--- config.mk ---
export PLATFORM = ihp-sg13g2
export DESIGN_NAME = alu_muldiv_unit
export DESIGN_NICKNAME = d
export VERILOG_FILES = /design/src/rtl/mips_pkg.sv /design/src/rtl/muldiv_iter.sv /design/src/rtl/alu_muldiv_unit.sv
export SDC_FILE = /design/constraint.sdc
export NUM_CORES = 1
export LEC_CHECK = 0
export BUFFER_PORTS_ARGS = -buffer_cell sg13g2_buf_2
export CAP_MARGIN = 20
export CORE_MARGIN = 17
export CORE_UTILIZATION = 50
export DETAILED_ROUTE_END_ITERATION = 8
export GPL_ROUTABILITY_DRIVEN = 1
export PLACE_DENSITY_LB_ADDON = 0.05
export SYNTH_ARGS = -nofsm -noshare
export SYNTH_HDL_FRONTEND = slang
export SYNTH_SLANG_ARGS = --single-unit
--- constraint.sdc ---
create_clock -name clk -period 2.4 [get_ports clk]
set_input_delay 0.24 -clock clk [delete_from_list [all_inputs] [get_ports clk]]
set_output_delay 0.24 -clock clk [all_outputs]
set_load 0.05 [all_outputs]
--- src/rtl/mips_pkg.sv ---
// Shared decode constants and multiply/divide FSM state type for the execute stage.
package mips_pkg;

    localparam logic [1:0] ALUOP_RTYPE = 2'b10;

    localparam logic [5:0] FUNCT_MFHI  = 6'h10;
    localparam logic [5:0] FUNCT_MTHI  = 6'h11;
    localparam logic [5:0] FUNCT_MFLO  = 6'h12;
    localparam logic [5:0] FUNCT_MTLO  = 6'h13;
    localparam logic [5:0] FUNCT_MULT  = 6'h18;
    localparam logic [5:0] FUNCT_MULTU = 6'h19;
    localparam logic [5:0] FUNCT_DIV   = 6'h1A;
    localparam logic [5:0] FUNCT_DIVU  = 6'h1B;

    typedef enum logic [1:0] {IDLE, PREP, RUN, FIX} muldiv_state_e;

    function automatic logic is_muldiv(input logic [5:0] f);
        return (f == FUNCT_MULT) || (f == FUNCT_MULTU) ||
               (f == FUNCT_DIV)  || (f == FUNCT_DIVU);
    endfunction

    function automatic logic is_hilo_move(input logic [5:0] f);
        return (f == FUNCT_MFHI) || (f == FUNCT_MTHI) ||
               (f == FUNCT_MFLO) || (f == FUNCT_MTLO);
    endfunction

endpackage

--- src/rtl/muldiv_iter.sv ---
// One-bit-per-step shift/add multiplier and restoring divider on unsigned operands.
// Multiply: acc = {0, multiplier}, add multiplicand to the top half, shift right.
// Divide:   acc = {0, dividend}, shift left, trial-subtract divisor from the top half.
module muldiv_iter #(
    parameter int XLEN = 32
) (
    input  logic              clk,
    input  logic              rst_n,
    input  logic              load,
    input  logic              step,
    input  logic              is_div,
    input  logic [XLEN-1:0]   op_a,
    input  logic [XLEN-1:0]   op_b,
    output logic [2*XLEN-1:0] acc
);

    logic [2*XLEN-1:0] acc_reg;
    logic [2*XLEN-1:0] acc_next;
    logic [XLEN-1:0]   m_reg;
    logic              div_reg;
    logic [XLEN:0]     sum;
    logic [XLEN:0]     rem_shift;
    logic [XLEN:0]     diff;

    always_comb begin
        sum       = {1'b0, acc_reg[2*XLEN-1:XLEN]} + {1'b0, m_reg};
        rem_shift = acc_reg[2*XLEN-1:XLEN-1];
        // Partial remainder stays below the divisor, so the extra top bit of diff is the borrow.
        diff      = rem_shift - {1'b0, m_reg};
        acc_next  = acc_reg;
        if (div_reg) begin
            if (!diff[XLEN])
                acc_next = {diff[XLEN-1:0], acc_reg[XLEN-2:0], 1'b1};
            else
                acc_next = {acc_reg[2*XLEN-2:0], 1'b0};
        end else begin
            if (acc_reg[0])
                acc_next = {sum, acc_reg[XLEN-1:1]};
            else
                acc_next = {1'b0, acc_reg[2*XLEN-1:1]};
        end
    end

    always_ff @(posedge clk or negedge rst_n) begin
        if (!rst_n) begin
            acc_reg <= '0;
            m_reg   <= '0;
            div_reg <= 1'b0;
        end else if (load) begin
            acc_reg <= {{XLEN{1'b0}}, (is_div ? op_a : op_b)};
            m_reg   <= is_div ? op_b : op_a;
            div_reg <= is_div;
        end else if (step) begin
            acc_reg <= acc_next;
        end
    end

    assign acc = acc_reg;

endmodule

--- src/rtl/alu_muldiv_unit.sv ---
// Execute-stage multiply/divide unit: control FSM, sign handling, HI/LO registers,
// pipeline stall and MFHI/MFLO read path around the iterative datapath.
module alu_muldiv_unit
    import mips_pkg::*;
#(
    parameter int XLEN = 32
) (
    input  logic            clk,
    input  logic            rst_n,
    input  logic            op_valid,
    input  logic [1:0]      ALUOp,
    input  logic [5:0]      funct,
    input  logic [XLEN-1:0] rs_val,
    input  logic [XLEN-1:0] rt_val,
    input  logic            flush,
    output logic            busy,
    output logic            done,
    output logic            stall,
    output logic [XLEN-1:0] hi,
    output logic [XLEN-1:0] lo,
    output logic [XLEN-1:0] mf_data
);

    localparam int CW = $clog2(XLEN);

    muldiv_state_e     state_reg;
    logic [CW-1:0]     cnt_reg;
    logic              busy_reg;
    logic              done_reg;
    logic [XLEN-1:0]   hi_reg;
    logic [XLEN-1:0]   lo_reg;
    logic [XLEN-1:0]   rs_reg;
    logic [XLEN-1:0]   rt_reg;
    logic [5:0]        funct_reg;
    logic              neg_q_reg;
    logic              neg_r_reg;

    logic              r_type;
    logic              accept;
    logic              mt_write;
    logic              op_signed;
    logic              op_div;
    logic [XLEN-1:0]   abs_a;
    logic [XLEN-1:0]   abs_b;
    logic [2*XLEN-1:0] acc;
    logic [2*XLEN-1:0] prod;
    logic [XLEN-1:0]   q_raw;
    logic [XLEN-1:0]   r_raw;
    logic [XLEN-1:0]   fix_hi;
    logic [XLEN-1:0]   fix_lo;

    assign r_type   = op_valid && (ALUOp == ALUOP_RTYPE);
    assign accept   = (state_reg == IDLE) && r_type && is_muldiv(funct) && !flush;
    assign mt_write = r_type && ((funct == FUNCT_MTHI) || (funct == FUNCT_MTLO)) &&
                      !busy_reg && !flush;
    assign stall    = r_type && (is_muldiv(funct) || is_hilo_move(funct)) && busy_reg;

    always_comb begin
        mf_data = '0;
        if (funct == FUNCT_MFHI)
            mf_data = hi_reg;
        else if (funct == FUNCT_MFLO)
            mf_data = lo_reg;
    end

    assign op_signed = (funct_reg == FUNCT_MULT) || (funct_reg == FUNCT_DIV);
    assign op_div    = (funct_reg == FUNCT_DIV)  || (funct_reg == FUNCT_DIVU);
    assign abs_a     = (op_signed && rs_reg[XLEN-1]) ? -rs_reg : rs_reg;
    assign abs_b     = (op_signed && rt_reg[XLEN-1]) ? -rt_reg : rt_reg;

    muldiv_iter #(.XLEN(XLEN)) u_iter (
        .clk    (clk),
        .rst_n  (rst_n),
        .load   (state_reg == PREP),
        .step   (state_reg == RUN),
        .is_div (op_div),
        .op_a   (abs_a),
        .op_b   (abs_b),
        .acc    (acc)
    );

    // MIN / -1 needs no special case: |MIN| / 1 = MIN unsigned, and the quotient stays positive.
    always_comb begin
        prod   = neg_q_reg ? -acc : acc;
        q_raw  = acc[XLEN-1:0];
        r_raw  = acc[2*XLEN-1:XLEN];
        fix_hi = prod[2*XLEN-1:XLEN];
        fix_lo = prod[XLEN-1:0];
        if (op_div) begin
            if (rt_reg == '0) begin
                fix_lo = '1;
                fix_hi = rs_reg;
            end else begin
                fix_lo = neg_q_reg ? -q_raw : q_raw;
                fix_hi = neg_r_reg ? -r_raw : r_raw;
            end
        end
    end

    always_ff @(posedge clk or negedge rst_n) begin
        if (!rst_n) begin
            state_reg <= IDLE;
            cnt_reg   <= '0;
            busy_reg  <= 1'b0;
            done_reg  <= 1'b0;
            hi_reg    <= '0;
            lo_reg    <= '0;
            rs_reg    <= '0;
            rt_reg    <= '0;
            funct_reg <= '0;
            neg_q_reg <= 1'b0;
            neg_r_reg <= 1'b0;
        end else begin
            done_reg <= 1'b0;
            if (mt_write) begin
                if (funct == FUNCT_MTHI)
                    hi_reg <= rs_val;
                else
                    lo_reg <= rs_val;
            end
            if (state_reg != IDLE && flush) begin
                state_reg <= IDLE;
                busy_reg  <= 1'b0;
                cnt_reg   <= '0;
            end else begin
                case (state_reg)
                    IDLE: begin
                        if (accept) begin
                            rs_reg    <= rs_val;
                            rt_reg    <= rt_val;
                            funct_reg <= funct;
                            busy_reg  <= 1'b1;
                            state_reg <= PREP;
                        end
                    end
                    PREP: begin
                        neg_q_reg <= op_signed && (rs_reg[XLEN-1] ^ rt_reg[XLEN-1]);
                        neg_r_reg <= op_signed && rs_reg[XLEN-1];
                        cnt_reg   <= '0;
                        state_reg <= RUN;
                    end
                    RUN: begin
                        if (cnt_reg == CW'(XLEN - 1)) begin
                            cnt_reg   <= '0;
                            state_reg <= FIX;
                        end else begin
                            cnt_reg <= cnt_reg + 1'b1;
                        end
                    end
                    FIX: begin
                        hi_reg    <= fix_hi;
                        lo_reg    <= fix_lo;
                        done_reg  <= 1'b1;
                        busy_reg  <= 1'b0;
                        state_reg <= IDLE;
                    end
                    default: state_reg <= IDLE;
                endcase
            end
        end
    end

    assign busy = busy_reg;
    assign done = done_reg;
    assign hi   = hi_reg;
    assign lo   = lo_reg;

endmodule

==> run_results.csv, run 1 <==
group,metric,value,unit
clocking,cts_tree,"built",
cells_and_area,largest_reg_flops,64,
logic_synthesis,yosys_most_used_dff,"dfrbpq_1",
grt,grt_pass1_vias,21150,
routing,drt-metal2-wl,51600,um
logic_synthesis,synthTopCellsByArea,"dfrbpq_1 (32%), o21ai_1 (8.0%), nand2_1 (7.3%), xnor2_1 (6.6%), a21oi_1 (6.2%)",
die,fp.dieH,305,um
worst_setup_path,crit_required,2580,ps
routing,viasPerCell,6.74,
worst_setup_path,path_class,"register to register",
sta,slew_headroom,77.4,%
worst_setup_path,crit_chain,"nor4_2, nand4_1, buf_1, nor4_2, nand3_1, or4_1, or3_1, or4_1, nor3_2, buf_1, a21oi_2, xnor2_1, mux2_1, o21ai_1, nand2_1, o21ai_1",
routing,vias,22015,
sta,drv_fanout,0,
pwr,cellPowerDensity,327,nW/um^2
routing,route.detailed.wl_per_inst,33.8,um
die,tap-cell-count,0,
placement,portBuffers,174,
clocking,numClockSinks,242,
grt,antenna_found_initial,0,
logic_synthesis,syn_area_per_cell,13.0,um^2
die,fp.dieW,305,um
die,rows,71,
routing,highest_layer,"Metal5",
pwr,power,13.8,mW
sta,slew_violations,0,
logic_synthesis,syn_inst,2826,
sta,worstMarginPinSlew,567,ps
min_path,hp-class,"primary input to register",
pwr,p_leak,2120,nW
worst_setup_path,end_kind,"register",
die,initial_core_util,50.6,%
logic_synthesis,yosysTopAreaCellShare,32.3,%
die,die_area,93100,um^2
clocking,clk_pin_slew_worst_paths,30,ps
cells_and_area,antenna_cells,0,
worst_setup_path,arrival,2770,ps
logic_synthesis,yosysMostFrequentCell,"nand2_1",
sta,whs,88.2,ps
logic_synthesis,synthesis.nets,2902,
sta,fin_worst_skew,12.6,ps
sta,finalHoldViolCount,0,
worst_setup_path,max_stage_delay,240,ps
job,drv_cap,0,
cells_and_area,drive_gt1_share,14.1,%
die,ios,175,
grt,gr-total-overflow,0,
sta,finalSetupViolCount,20,
routing,wl_metal3,49900,um
routing,drtPass1Iterations,5,
placement,gp_congestion,0.597,
sta,fmax,0.386,GHz
grt,track_usage,15.0,%
placement,dpl.hpwl,90500,um
cells_and_area,area_growth,15.2,%
logic_synthesis,yosys-top-cells-count,"nand2_1 (367), o21ai_1 (325), nor2_1 (283), buf_1 (280), a21oi_1 (252)",
worst_setup_path,startpoint,"rs_reg[3]$_DFFE_PN0P_",
sta,rsz0062_at_grt,"yes",
sta,min_period,2590,ps
logic_synthesis,synth_cell_types,37,
pwr,irDropWorstVdd,0.00932,V
clocking,root_buffer,"buf_8",
logic_synthesis,synth_seq_cells,242,
routing,drt_iter0_markers,1887,
min_path,min_from,"rt_val[17]",
worst_setup_path,r2r_start,"rs_reg[3]$_DFFE_PN0P_",
logic_synthesis,yosysWarnings,1,
sta,finalWorstSetupSlack,-192,ps
logic_synthesis,netlist_area,36700,um^2
worst_setup_path,cpMaxStageDelayCell,"or4_1",
logic_synthesis,synth_top_area_cell,"dfrbpq_1",
die,core_area,72700,um^2
clocking,h-tree-depth,3,
clocking,cts_buffers,40,
grt,grt_max_degree,9,
sta,post-route-period-util,108,%
cells_and_area,fin_nets,3344,
routing,drcViolationCount,0,
cells_and_area,final_util,58.3,%
clocking,clock_path_buffers,3,
routing,antenna_left,0,
clocking,clk_latency,310,ps
worst_setup_path,startpoint_type,"register",
logic_synthesis,seq_area_frac_synth,32.3,%
grt,grt_pass1_wl,160000,um
clocking,hold_buffers,0,
outcome,status,"finished with violations",
outcome,violations,"negative setup slack",
routing,routed_wl,111000,um
routing,wl_metal4,8350,um
worst_setup_path,critPathMaxFanout,3,
-- report_power, final --
group,switching (mW),internal (mW),total [mW]
combinational,2.26,1.57,3.84
sequential,0.389,6.06,6.45
clock,1.29,2.27,3.56
total,3.94,9.91,13.8
-- timing repair --
item / CTS / global route
setup endpoints to repair: 23 / 117
setup buffers: 39 / 65
pin swaps: 7 / 104
gates resized for setup: 12 / 161
-- area by class of cell --
type                            count  area, um^2
Fill cell                        4105       30300
Multi-Input combinational cell   2143       21800
Sequential cell                   242       11900
Timing Repair Buffer              769        6510
Clock buffer                       42        1710
Inverter                           72         403
-- cells in the final DEF, fill, tap and decap left out, types with 5 or more instances in the layout --
cell	n
nand3b_1	5
nor2b_2	5
buf_4	12
and3_1	6
inv_1	68
a21oi_1	220
mux2_1	113
and2_1	61
buf_16	35
or2_1	20
dfrbpq_1	221
nor4_2	13
xor2_1	56
o21ai_1	325
nor2_2	24
buf_8	29
nand4_1	16
nor2b_1	58
nor4_1	16
or4_1	9
a21o_1	26
a22oi_1	73
nor2_1	262
xnor2_1	166
buf_2	242
nand3_1	90
buf_1	493
a21oi_2	34
nand2b_1	51
dfrbpq_2	21
a221oi_1	43
nor3_1	41
nand2_2	11
nor3_2	18
or3_1	10
nand2_1	358
-- cell families (layout without fill, tap and decap cells) --
group / after synthesis / after routing / share of synthesized area (%)
flops: 242 / 242 / 32.3
buf+inv: 441 / 883 / 9.54
simple gates: 1083 / 1083 / 24.6
xor+xnor: 222 / 222 / 8.77
compound gates: 722 / 722 / 19.1
mux: 116 / 116 / 5.73
-- worst max-delay path: cells and delay by family, from the launching register on --
kind	cells	cell delay (ps)
simple gates	9	1540
xor+xnor	1	130
mux	1	160
compound gates	3	210
buf+inv	2	230
flops	1	180
-- worst paths after layout --
| kind | to | slack [ps] | cells after the start |
|---|---|---|---|
| worst min-delay path | rt_reg[17]$_DFFE_PN0P_ | 90 | 3 |
| min in group asynchronous | hi[31]$_DFF_PN0_ | 340 | 2 |
| worst max-delay path | u_iter.acc[30]$_DFFE_PN0P_ | -190 | 16 |
| worst min register to register | funct_reg[5]$_DFFE_PN0P_ | 270 | 1 |
| max in group asynchronous | hi[0]$_DFF_PN0_ | 1430 | 4 |
| worst max register to register | u_iter.acc[30]$_DFFE_PN0P_ | -190 | 16 |
-- metrics by stage --
step	area (um^2)	setup TNS (ps)	instances	worst slack, ps
2_1_floorplan	36700	0	2826	6.28
3_5_place_dp	39200	-1040	3136	-158
6_report	42300	-2440	3268	-192
3_3_place_gp	39200	-337	3134	-105
5_1_grt	42300	-8740	3268	-343
4_1_cts	41200	-348	3217	-109
-- layer usage --
layer   vias up  GRT usage [%]
Metal1    10535              -
Metal2    10401           35.3
Metal3     1038           24.5
Metal4       41          0.994
Metal5        -          0.257
No activity file was read; power rests on OpenSTA's default activity.
==> inputs of run 2 (changes only) <==
ABC_AREA = 1   (was unset)
CORE_UTILIZATION = 51   (was 50)
==> run 2 against run 1 <==
The run still ends with negative setup slack unresolved. Clock skew is 5.9 ps higher. Cell count is 8.9% higher. Highest routed layer unchanged. Clock-buffer cell count stayed put. Largest power group is now combinational cells. Combinational power grew to 3.0 times the previous value. Worst setup slack worse by 1200 ps. Via count is 0.15% higher. Global-route usage is 0.50 points higher.
==> run_results.csv, run 2 <==
group,metric,value,unit
outcome,status,"finished with violations",
outcome,violations,"negative setup slack",
sta,setup_tns,-134000,ps
die,tap-cell-count,0,
sta,fin_worst_skew,18.5,ps
placement,gp_congestion,0.557,
sta,finalWorstSetupSlack,-1420,ps
logic_synthesis,yosysTopAreaCellShare,35.0,%
sta,post-route-period-util,159,%
cells_and_area,fin_nets,3635,
worst_setup_path,cp_common_cell,"nor2_2",
die,rows,67,
placement,portBuffers,174,
clocking,hold_buffers,0,
clocking,root_buffer,"buf_8",
clocking,clk_latency,320,ps
grt,grt_pass1_vias,21067,
grt,antenna_found_initial,0,
cells_and_area,area_growth,26.9,%
logic_synthesis,synth_top_area_cell,"dfrbpq_1",
min_path,whs_path_depth,3,
min_path,hp-class,"primary input to register",
clocking,cts_buffers,40,
logic_synthesis,seq_area_frac_synth,35.0,%
pwr,cellPowerDensity,541,nW/um^2
logic_synthesis,synthesis.nets,2701,
clocking,clock_path_buffers,3,
pwr,power,23.3,mW
routing,drtPass1Iterations,5,
die,fp.dieH,292,um
pwr,irDropWorstVdd,0.0260,V
worst_setup_path,crit_required,2570,ps
die,core_area,65200,um^2
cells_and_area,layout_commonest_cell,"buf_1",
sta,finalSetupViolCount,132,
worst_setup_path,r2r_start,"rt_reg[1]$_DFFE_PN0P_",
clocking,numClockSinks,242,
routing,drt_iter0_markers,1769,
worst_setup_path,end_kind,"register",
cells_and_area,largest_reg_flops,64,
cells_and_area,final_util,66.0,%
logic_synthesis,synthTopCellsByArea,"dfrbpq_1 (35%), nand2_1 (9.8%), a21oi_1 (7.0%), o21ai_1 (6.2%), xnor2_1 (6.0%)",
cells_and_area,fin_cells,3559,
clocking,h-tree-depth,3,
worst_setup_path,crit_buf_inv,13,
logic_synthesis,yosys-top-cells-count,"nand2_1 (457), a21oi_1 (260), inv_1 (243), dfrbpq_1 (242), nor2_1 (238)",
worst_setup_path,r2r-end,"hi[12]$_DFF_PN0_",
routing,routed_wl,103000,um
cells_and_area,final_cell_mix,"buf_1 (846), nand2_1 (379), a21oi_1 (242), dfrbpq_1 (233)",
placement,dpl.hpwl,78700,um
die,initial_core_util,52.0,%
placement,dp.cells,3195,
min_path,min_from,"rt_val[4]",
logic_synthesis,syn_area_per_cell,12.9,um^2
clocking,cts_tree,"built",
pwr,p_leak,1650,nW
worst_setup_path,arrival,4000,ps
die,fp.dieW,292,um
grt,gr-total-overflow,0,
logic_synthesis,synth_seq_cells,242,
worst_setup_path,crit_family,"simple AND/OR/NAND/NOR gates",
grt,grt_max_degree,9,
die,die_area,85100,um^2
worst_setup_path,max_stage_delay,190,ps
sta,slew_violations,0,
job,drv_cap,0,
sta,worstMarginPinSlew,434,ps
logic_synthesis,syn_inst,2625,
routing,vias,22047,
min_path,worstHoldEndpoint,"rt_reg[4]$_DFFE_PN0P_",
cells_and_area,drive_gt1_share,15.9,%
routing,antenna_left,0,
worst_setup_path,reg2reg_setup_slack,-1420,ps
worst_setup_path,cpMaxStageDelayCell,"dfrbpq_2",
grt,grt_pass1_wl,153000,um
sta,drv_fanout,0,
routing,viasPerCell,6.19,
logic_synthesis,netlist_area,33900,um^2
worst_setup_path,r2r_cells,39,
logic_synthesis,synth_cell_types,36,
logic_synthesis,yosysWarnings,1,
grt,track_usage,15.5,%
sta,rsz0062_at_grt,"yes",
logic_synthesis,yosysMostFrequentCell,"nand2_1",
routing,drcViolationCount,0,
routing,route.detailed.wl_per_inst,29.0,um
die,ios,175,
clocking,clk_pin_slew_worst_paths,30,ps
sta,fmax,0.261,GHz
sta,min_period,3820,ps
worst_setup_path,startpoint_type,"register",
sta,whs,102,ps
logic_synthesis,yosys_most_used_dff,"dfrbpq_1",
cells_and_area,antenna_cells,0,
sta,slew_headroom,82.7,%
worst_setup_path,critPathMaxFanout,8,
sta,finalHoldViolCount,0,
worst_setup_path,path_class,"register to register",
[run 2: changes by cell type after synthesis, sizes merged, moves of 30 or more]
cell / change
mux2: -92
nand2: +108
inv: +210
nor2b: -38
buf: -135
and2: -59
nor2: -30
a22oi: +72
o21ai: -94
[run 2: worst register-to-register path: cells and delay by family (launching register included)]
kind	cells	stage delay (ps)
and+or+nand+nor	24	2420
buffers and inverters	13	810
AOI/OAI and AO/OA	2	270
DFF	1	190
[run 2: cell type report]
class	count	area, um^2
clock buffer	42	1710
fill	3473	22100
inverter	282	1710
multi-input combinational	1864	18100
sequential	242	11900
timing repair buffer	1129	9670
[run 2: where the power goes]
| group | switching [mW] | internal, mW |
|---|---|---|
| combinational | 7.07 | 4.46 |
| sequential | 0.904 | 7.26 |
| clock | 1.29 | 2.27 |
[run 2: per-layer routing]
metal | GRT usage (%) | vias to the layer above | wire, um
Metal4 | 2.50 | 24 | 10700
Metal1 | - | 10665 | -
Metal5 | 0.0484 | - | 310
Metal2 | 39.2 | 10195 | 51000
Metal3 | 22.2 | 1163 | 41000
[run 2: stage by stage]
| stage | worst slack [ps] | area [um^2] |
|---|---|---|
| floorplan | -681 | 34300 |
| global placement | -973 | 37900 |
| detailed placement | -973 | 37900 |
| CTS | -924 | 42400 |
| global route | -1700 | 43000 |
| finish | -1420 | 43000 |
[run 2: cell families (layout without fill, tap and decap cells)]
| kind of cell | count (synthesis) | in the layout | synth area share, % |
|---|---|---|---|
| and+or+nand+nor | 977 | 977 | 23.1 |
| AOI/OAI and AO/OA | 684 | 684 | 19.7 |
| buffers and inverters | 519 | 1453 | 13.2 |
| DFF | 242 | 242 | 35.0 |
| xor gates and xnor gates | 179 | 179 | 7.67 |
| muxes | 24 | 24 | 1.29 |
[run 2: timing repair]
action,in CTS,in global routing
pin swaps,39,91
resized for setup,65,100
setup buffers,342,146
endpoints found under the setup margin,119,134
[run 2: worst max-delay path by stage]
stage | to | slack, ps | cells past startpoint | from
final | hi[12]$_DFF_PN0_ | -1420 | 39 | rt_reg[1]$_DFFE_PN0P_
after global routing | hi[13]$_DFF_PN0_ | -1700 | 39 | rt_reg[1]$_DFFE_PN0P_
after CTS | hi[7]$_DFF_PN0_ | -920 | 31 | u_iter.acc[0]$_DFFE_PN0P_
after detailed placement | hi[31]$_DFF_PN0_ | -970 | 31 | u_iter.acc[0]$_DFFE_PN0P_
after global placement | hi[31]$_DFF_PN0_ | -970 | 31 | u_iter.acc[0]$_DFFE_PN0P_
after floorplan | hi[31]$_DFF_PN0_ | -680 | 34 | u_iter.acc[0]$_DFFE_PN0P_
==> inputs of run 3 (changes only) <==
PLACE_DENSITY = 0.72   (was unset)
PLACE_DENSITY_LB_ADDON = unset   (was 0.05)
SYNTH_HIERARCHICAL = 1   (was unset)
clock period = 3.34 ns   (was 2.4 ns; I/O delays follow)
==> run 3 against run 2 <==
The flow still finishes with violations (negative setup slack). Via count down 5.4%. Sequential cell count unchanged. Die area up 1.6%. Critical path depth up 2. Global-route usage down 2.3 points. Cell area down 10%. Maximum frequency up 13%. Sequential share of layout area up 3.0 points. Worst setup slack better by 1400 ps. Area after synthesis up 1.8%. Critical path type unchanged. Largest cell class unchanged. Largest power group unchanged.
==> run_results.csv, run 3 <==
group,metric,value,unit
outcome,status,"finished with violations",
worst_setup_path,critPathMaxFanout,6,
die,core_area,66700,um^2
cells_and_area,drive_gt1_share,11.2,%
worst_setup_path,cpMaxStageDelayCell,"dfrbpq_2",
cells_and_area,area_growth,12.3,%
cells_and_area,largest_reg_flops,64,
logic_synthesis,yosysMostFrequentCell,"nand2_1",
routing,routed_wl,91300,um
logic_synthesis,yosysWarnings,4,
logic_synthesis,netlist_area,34500,um^2
sta,drv_fanout,0,
clocking,h-tree-depth,3,
pwr,power_frac_seq,36.5,%
routing,highest_layer,"Metal5",
grt,gr-total-overflow,0,
routing,drcViolationCount,0,
pwr,power,16.4,mW
logic_synthesis,syn_inst,2822,
logic_synthesis,syn_area_per_cell,12.2,um^2
worst_setup_path,arrival,3570,ps
grt,antenna_found_initial,0,
die,rows,68,
sta,fmax,0.294,GHz
worst_setup_path,cp_common_cell,"nand2_2",
sta,finalHoldViolCount,0,
logic_synthesis,synth_top_area_cell,"dfrbpq_1",
placement,portBuffers,174,
pwr,p_switching,6.71,mW
outcome,violations,"negative setup slack",
grt,track_usage,13.2,%
routing,route.detailed.wl_per_inst,28.5,um
clocking,cts_tree,"built",
pwr,combPwrFrac,48.1,%
pwr,p_int,9.73,mW
routing,drt_iter0_markers,1427,
routing,viasPerCell,6.52,
sta,finalSetupViolCount,28,
logic_synthesis,synthesis.nets,2898,
cells_and_area,final_cell_mix,"nand2_1 (550), inv_1 (352), buf_1 (304), a21oi_1 (300), o21ai_1 (294)",
pwr,p_leak,1940,nW
min_path,hp-class,"primary input to register",
sta,slew_headroom,76.0,%
worst_setup_path,startpoint_type,"register",
routing,antenna_left,0,
routing,wl_metal4,7470,um
worst_setup_path,path_class,"register to register",
sta,finalWorstSetupSlack,-56.9,ps
clocking,numClockSinks,242,
grt,grt_pass1_vias,19448,
cells_and_area,final_util,58.0,%
clocking,root_buffer,"buf_8",
routing,drtPass1Iterations,5,
sta,min_period,3400,ps
cells_and_area,fin_nets,3275,
sta,fin_worst_skew,11.1,ps
clocking,clock_path_buffers,3,
placement,dpl.hpwl,74600,um
sta,post-route-period-util,102,%
die,ios,175,
sta,rsz0062_at_grt,"yes",
sta,slew_violations,0,
placement,gp_congestion,0.575,
job,drv_cap,0,
cells_and_area,layout_commonest_cell,"nand2_1",
cells_and_area,final_cell_area,38700,um^2
grt,grt_max_degree,9,
clocking,clk_pin_slew_worst_paths,30,ps
die,initial_core_util,51.7,%
routing,vias,20867,
pwr,switching_share,40.8,%
worst_setup_path,crit_required,3510,ps
pwr,cellPowerDensity,425,nW/um^2
logic_synthesis,seq_area_frac_synth,34.4,%
die,die_area,86500,um^2
logic_synthesis,synth_cell_types,35,
logic_synthesis,yosys-top-cells-count,"nand2_1 (580), inv_1 (352), a21oi_1 (302), o21ai_1 (294), dfrbpq_1 (242)",
pwr,irDropWorstVdd,0.0290,V
clocking,cts_buffers,40,
logic_synthesis,synth_seq_cells,242,
min_path,whs_path_depth,3,
worst_setup_path,end_kind,"register",
die,fp.dieW,294,um
logic_synthesis,yosysTopAreaCellShare,34.4,%
die,fp.dieH,294,um
worst_setup_path,r2r_cells,41,
placement,placed_area,36300,um^2
worst_setup_path,max_stage_delay,200,ps
logic_synthesis,synthTopCellsByArea,"dfrbpq_1 (34%), nand2_1 (12%), a21oi_1 (7.9%), o21ai_1 (7.7%), xnor2_1 (5.6%)",
logic_synthesis,yosys_most_used_dff,"dfrbpq_1",
die,tap-cell-count,0,
routing,drt-metal2-wl,43000,um
cells_and_area,antenna_cells,0,
routing,wl_metal3,40800,um
sta,worstMarginPinSlew,601,ps
clocking,clk_latency,310,ps
pwr,p_clk_share,15.4,%
grt,grt_pass1_wl,135000,um
-- run 3: cell count changes after synthesis, sizes merged, moves of 32 or more --
cell,previous run,this run
inv,282,369
nand2,477,630
a21oi,263,303
buf,234,161
nor2,256,224
o21ai,231,294
a22oi,145,97
-- run 3: final timing paths --
kind	to	start	slack, ps
max	u_iter/acc[48]$_DFFE_PN0P_	u_iter/m_reg[0]$_DFFE_PN0P_	-60
min	rt_reg[9]$_DFFE_PN0P_	rt_val[9]	210
max reg2reg	u_iter/acc[48]$_DFFE_PN0P_	u_iter/m_reg[0]$_DFFE_PN0P_	-60
min reg2reg	funct_reg[2]$_DFFE_PN0P_	funct_reg[2]$_DFFE_PN0P_	280
max in group asynchronous	u_iter/acc[52]$_DFFE_PN0P_	rst_n	1990
min in group asynchronous	rs_reg[13]$_DFFE_PN0P_	rst_n	330
-- run 3: per-stage QoR --
| step | hold WS (ps) | setup WS, ps | TNS, ps | cells |
|---|---|---|---|---|
| floorplan | 257 | 425 | 0 | 2822 |
| global placement | 271 | 79.5 | 0 | 3100 |
| detailed placement | 272 | -17.2 | -41.5 | 3100 |
| CTS | 171 | 8.75 | 0 | 3144 |
| global route | 176 | -253 | -7220 | 3199 |
| finish | 210 | -56.9 | -672 | 3199 |
-- run 3: kinds of logic after synthesis --
group / share of synthesized area, %
xor+xnor: 7.28
buf+inv: 11.0
simple gates: 26.2
mux: 1.32
compound gates: 19.8
flops: 34.4
-- run 3: power by group through the flow --
stage          registers [mW]  logic (mW)  clock network (mW)
2_1_floorplan            6.40        5.01                   0
3_3_place_gp             5.99        7.28                   0
3_5_place_dp             6.02        7.40                   0
4_1_cts                  6.00        7.45                2.52
5_1_grt                  6.11        8.61                2.62
6_report                 6.01        7.90                2.53
-- run 3: layout make-up --
| cell class | instances | area (um^2) |
|---|---|---|
| Timing Repair Buffer | 497 | 4100 |
| Multi-Input combinational cell | 2049 | 19000 |
| Clock buffer | 42 | 1710 |
| Fill cell | 3817 | 28000 |
| Sequential cell | 242 | 11900 |
| Inverter | 369 | 2050 |
-- run 3: metal layers --
| metal | up-vias | GRT usage, % |
|---|---|---|
| Metal1 | 10117 | - |
| Metal2 | 9687 | 31.5 |
| Metal3 | 1055 | 21.4 |
| Metal4 | 8 | 0.982 |
| Metal5 | - | 0 |
-- run 3: repair_timing --
action                                 4_1_cts  5_1_grt
setup endpoints to repair                    7       33
pin swaps                                    1       27
resized for setup                            2       56
endpoints found under the hold margin        0        0
setup buffers                                2       55
hold buffers                                 0        0
-- run 3: critical path, delay by kind of cell (launching register included) --
kind | cells | cell delay [ps]
AO/OA/AOI/OAI | 5 | 480
flip-flops | 1 | 200
buffers and inverters | 4 | 410
AND/OR/NAND/NOR | 32 | 2190
